`src/rtl/fir_32nd_pkg.sv`:
```
// Shared constants, sample type and the Q15 coefficient table of the
// 33-tap linear-phase ECG low-pass filter (0.1*fs cutoff, Hamming, DC gain 1.0).
package fir_32nd_pkg;

  localparam int DATA_W = 16;
  localparam int COEF_W = 16;
  localparam int TAPS   = 33;
  localparam int FRAC   = 15;
  localparam int ACC_W  = 40;
  localparam int HALF   = TAPS / 2;

  typedef logic signed [DATA_W-1:0] sample_t;
  typedef logic signed [COEF_W-1:0] coef_t;

  // Symmetric table, h[k] == h[32-k]; the entries sum to exactly 32768.
  localparam coef_t COEF [0:TAPS-1] = '{
    -16'sd31,   16'sd0,     16'sd50,    16'sd120,   16'sd178,   16'sd159,
     16'sd0,   -16'sd307,  -16'sd669,  -16'sd893,  -16'sd732,   16'sd0,
     16'sd1326, 16'sd3050,  16'sd4786,  16'sd6077,  16'sd6540,  16'sd6077,
     16'sd4786, 16'sd3050,  16'sd1326,  16'sd0,    -16'sd732,  -16'sd893,
    -16'sd669, -16'sd307,   16'sd0,     16'sd159,   16'sd178,   16'sd120,
     16'sd50,   16'sd0,    -16'sd31
  };

endpackage

```
`src/rtl/fir_round_sat.sv`:
```
// Converts the full-precision accumulator back to a Q15 sample:
// round half up by adding 2^(FRAC-1) before the arithmetic shift, then clamp.
module fir_round_sat
  import fir_32nd_pkg::*;
(
  input  logic signed [ACC_W-1:0] acc,
  output sample_t                 result
);

  localparam logic signed [ACC_W-1:0] BIAS    = ACC_W'(1) <<< (FRAC - 1);
  localparam logic signed [ACC_W-1:0] SAT_MAX = ACC_W'((1 << (DATA_W - 1)) - 1);
  localparam logic signed [ACC_W-1:0] SAT_MIN = ACC_W'(-(1 << (DATA_W - 1)));

  logic signed [ACC_W-1:0] shifted;

  // The accumulator never approaches 2^39, so the bias add cannot overflow.
  assign shifted = (acc + BIAS) >>> FRAC;

  always_comb begin
    result = shifted[DATA_W-1:0];
    if (shifted > SAT_MAX) begin
      result = SAT_MAX[DATA_W-1:0];
    end else if (shifted < SAT_MIN) begin
      result = SAT_MIN[DATA_W-1:0];
    end
  end

endmodule

```
`src/rtl/fir_32nd.sv`:
```
// 33-tap symmetric FIR: one sample in and one registered sample out per clock,
// free-running with no handshake. Symmetric taps are pre-added to share multipliers.
module fir_32nd
  import fir_32nd_pkg::*;
(
  input  logic    clk,
  input  logic    reset,
  input  sample_t data_in,
  output sample_t filtered_output
);

  localparam int PRE_W  = DATA_W + 1;
  localparam int PROD_W = PRE_W + COEF_W;

  sample_t                  taps [0:TAPS-1];
  logic signed [PRE_W-1:0]  pre_sum;
  logic signed [PROD_W-1:0] product;
  logic signed [ACC_W-1:0]  acc;
  sample_t                  rounded;

  always_ff @(posedge clk or negedge reset) begin
    if (!reset) begin
      for (int k = 0; k < TAPS; k++) begin
        taps[k] <= '0;
      end
      filtered_output <= '0;
    end else begin
      taps[0] <= data_in;
      for (int k = 1; k < TAPS; k++) begin
        taps[k] <= taps[k-1];
      end
      filtered_output <= rounded;
    end
  end

  // Exact in every step: 17-bit pre-sum, 33-bit product, 40-bit running sum.
  always_comb begin
    acc     = '0;
    pre_sum = '0;
    product = '0;
    for (int k = 0; k < HALF; k++) begin
      pre_sum = PRE_W'(taps[k]) + PRE_W'(taps[TAPS-1-k]);
      product = PROD_W'(pre_sum) * PROD_W'(COEF[k]);
      acc     = acc + ACC_W'(product);
    end
    pre_sum = PRE_W'(taps[HALF]);
    product = PROD_W'(pre_sum) * PROD_W'(COEF[HALF]);
    acc     = acc + ACC_W'(product);
  end

  fir_round_sat u_round_sat (
    .acc    (acc),
    .result (rounded)
  );

endmodule

```
`config.mk`:
```
export PLATFORM = asap7
export DESIGN_NAME = fir_32nd
export DESIGN_NICKNAME = d
export VERILOG_FILES = /design/src/rtl/fir_32nd_pkg.sv /design/src/rtl/fir_round_sat.sv /design/src/rtl/fir_32nd.sv
export SDC_FILE = /design/constraint.sdc
export NUM_CORES = 2
export LEC_CHECK = 0
export ABC_CLOCK_PERIOD_IN_PS = 6020
export BUFFER_PORTS_ARGS = -buffer_cell BUFx2_ASAP7_75t_R
export CAP_MARGIN = 20
export CORE_MARGIN = 1
export CORE_UTILIZATION = 60
export CORNER = WC
export DETAILED_ROUTE_END_ITERATION = 8
export PLACE_DENSITY = 0.78
export SLEW_MARGIN = 20
export SYNTH_ARGS = -nofsm -noshare
export SYNTH_HDL_FRONTEND = slang
export SYNTH_SLANG_ARGS = --single-unit
```
`constraint.sdc`:
```
# times in ps, capacitances in fF
create_clock -name clk -period 6020 [get_ports clk]
set_clock_uncertainty 10 [all_clocks]
set_input_delay 903 -clock clk [delete_from_list [all_inputs] [get_ports clk]]
set_output_delay 903 -clock clk [all_outputs]
set_load 2 [all_outputs]
```
==> reports/qor.csv <==
stage;metric;value;unit
status;outcome;complete, no violations;
critical_path;crit_buf_inv;14;
synthesis;yosysSeqAreaShare;20.18;%
cts;htree_levels;2;
die;die_width;43.27;um
die;rows;152;
cts;clk_latency;152;ps
synthesis;ys_async_sr_fraction;100.0;%
finish;layout.cells.non_filler;8896;
placement;placedCellCount;8830;
drt;viasPerCell;7.302;
die;die_h;43.27;um
finish;fin_nets;9649;
sta;tns;0;ps
cts;cts_sinks;544;
drt;dr_wl_m3;11950;um
drt;wl_m2;6383;um
synthesis;synth-simple-area-share;10.87;%
synthesis;yosys_warnings;1;
cts;cts-buffers-inserted;34;
critical_path;crit_slowest_cell;FAx1;
sta;slew_viol_final;0;
finish;n_antenna_cell;0;
die;initial_core_util;60.44;%
sta;max_freq;0.2770;GHz
cts;root_buffer;BUFx8;
synthesis;synth_cell_types;49;
cts;hold_buffers;0;
drt;ant_nets;0;
flow_run;cap_violations;0;
drt;drcViolationCount;0;
sta;min_period_over_period;59.98;%
cts;post-cts-setup-buffers;0;
synthesis;synth_adder_area_share;28.01;%
global_route;grt_pass1_wl;34330;um
critical_path;critPathMostFrequentCell;MAJx2;
placement;gp_congestion;0.6648;
critical_path;cp.required;6121;ps
sta;setup_viol;0;
placement;dp_slack;2356;ps
drt;wl_m4;3776;um
synthesis;avgSynthCellArea;0.1277;sq um
critical_path;startpoint_type;register;
cts;cts_resized;0;
synthesis;ys.flop_type;DFFASRHQNx1;
cts;clockBufferDepth;3;
placement;dp_hpwl;19890;um
drt;wl_per_cell;2.550;um
critical_path;max_stage_delay;144;ps
placement;port_buffers;33;
global_route;grt.total_usage;14.82;%
drt;drtPass1Iterations;4;
cts;cts_tree;done;
global_route;grt_pass1_vias;61110;
sta;relSlewSlack;19.78;%
sta;hold_violations;0;
global_route;grt_overflow;0;
drt;num_vias;64960;
finish;final_cell_mix;INVx1 (2394), FAx1 (1140), XNOR2x2 (970), DFFASRHQNx1 (544), TIEHIx1 (544);
global_route;grt_max_degree;78;
finish;area_growth;4.261;%
synthesis;netlist_instances;8003;
drt;finalWirelength;22690;um
cts;clk_pin_slew;24;ps
synthesis;ys_ff_latch;544;
hold_path;hold_path_class;register to register;
finish;layout-drive-gt1-share;31.51;%
critical_path;path_delay_family;adder cells;
synthesis;synth-xor-area-share;21.12;%
die;fp.coreArea;0.001691;sq mm
die;dieArea;0.001872;sq mm
finish;layout_commonest_cell;INVx1;
synthesis;synth-compound-area-share;7.844;%
finish;fillCellCount;8280;
sta;timing.final.crit_period;3611;ps
synthesis;synth_comb_area_leader;adder cells;
critical_path;cp_max_fo;15;
critical_path;cp_data_arrival_time;3711;ps
die;num_io_pins;34;
sta;setup_ws;2409;ps
sta;rsz0062_at_grt;no;
critical_path;path_class;register to register;
critical_path;end_kind;register;
synthesis;synth_area;0.001022;sq mm
sta;worstMarginPinSlew;256.7;ps
drt;first_iter_violations;1900;
routing by layer:
metal	up-vias	track usage, %	share of wire, %
M1	21460	-	-
M3	4881	32.11	53
M6	0	0.1389	0.17
M7	-	0	0
M4	323	5.170	17
M2	38270	32.76	28
M5	22	2.263	2.4
flip-flops by register name (all words and copies together), names as in the netlist:
register,count
pre_sum,16
filtered_output,16
taps,512
cell families (layout without fill, tap and decap cells):
group | Yosys count | after routing
other cells | 1 | 544
xor+xnor | 1345 | 1345
flops | 544 | 544
buf+inv | 2633 | 2602
fa+ha+maj | 1548 | 1548
simple gates | 1237 | 1237
compound gates | 695 | 695
worst paths after layout:
check	cells after the start	slack, ps	start	endpoint
max in group asynchronous	5	4585	reset	taps[65]$_DFF_PN0_
min in group asynchronous	1	755	reset	pre_sum[15]$_DFF_PN0_
worst min-delay path	1	40	taps[426]$_DFF_PN0_	taps[410]$_DFF_PN0_
worst min register to register	1	40	taps[426]$_DFF_PN0_	taps[410]$_DFF_PN0_
worst max register to register	66	2409	taps[208]$_DFF_PN0_	filtered_output[14]$_DFF_PN0_
worst max-delay path	66	2409	taps[208]$_DFF_PN0_	filtered_output[14]$_DFF_PN0_
cells in the mapped netlist (3+ instances only):
master	instances	area [sq um]
AND2x2	353	30.88
AND3x1	150	13.12
AND4x1	19	1.939
AND5x1	8	0.9331
AO211x2	4	0.9331
AO21x1	214	18.72
AO221x1	24	3.499
AO222x2	3	0.5249
AO22x1	35	4.593
AO22x2	10	1.458
AO31x2	5	1.166
AO32x1	24	2.799
AOI211x1	10	1.750
AOI21x1	49	5.715
AOI221x1	7	1.429
AOI22x1	10	1.458
BUFx2	228	16.62
BUFx3	4	0.3499
BUFx6f	5	0.7290
DFFASRHQNx1	544	206.2
FAx1	1140	232.7
INVx1	2394	104.7
MAJx2	408	53.54
NAND2x1	186	16.27
NAND3x1	10	1.604
NOR2x1	224	19.60
NOR3x1	12	1.925
OA211x2	62	7.232
OA21x2	123	12.55
OA221x2	3	0.6998
OA222x2	10	1.750
OA22x2	28	4.082
OA31x2	8	1.750
OAI21x1	52	6.065
OAI22x1	9	1.312
OR2x2	113	9.885
OR3x1	129	11.28
OR4x1	30	3.062
XNOR2x1	7	1.225
XNOR2x2	970	155.6
XOR2x2	368	59.02
area by class of cell:
cell class	instances	area, sq um	area share, %
tie	544	23.79	2.233
multi-input combinational	4825	693.3	65.06
clock inverter	16	3.558	0.3338
timing repair buffer	146	11.17	1.048
sequential	544	206.2	19.35
inverter	2396	104.8	9.837
clock buffer	44	11.66	1.095
tap	381	11.11	1.043
per-stage QoR:
step	util [%]	area [sq um]	hold WS, ps
detailed placement	62.09	1050	57.78
finish	63.02	1066	40.46
CTS	62.99	1065	40.78
floorplan	-	1046	57.23
global placement	62.05	1049	57.28
global route	63.02	1066	39.05
Power is left out: the tool's default activity adds up to more than one toggle a clock period on the data nets, which glitch-free logic cannot reach.
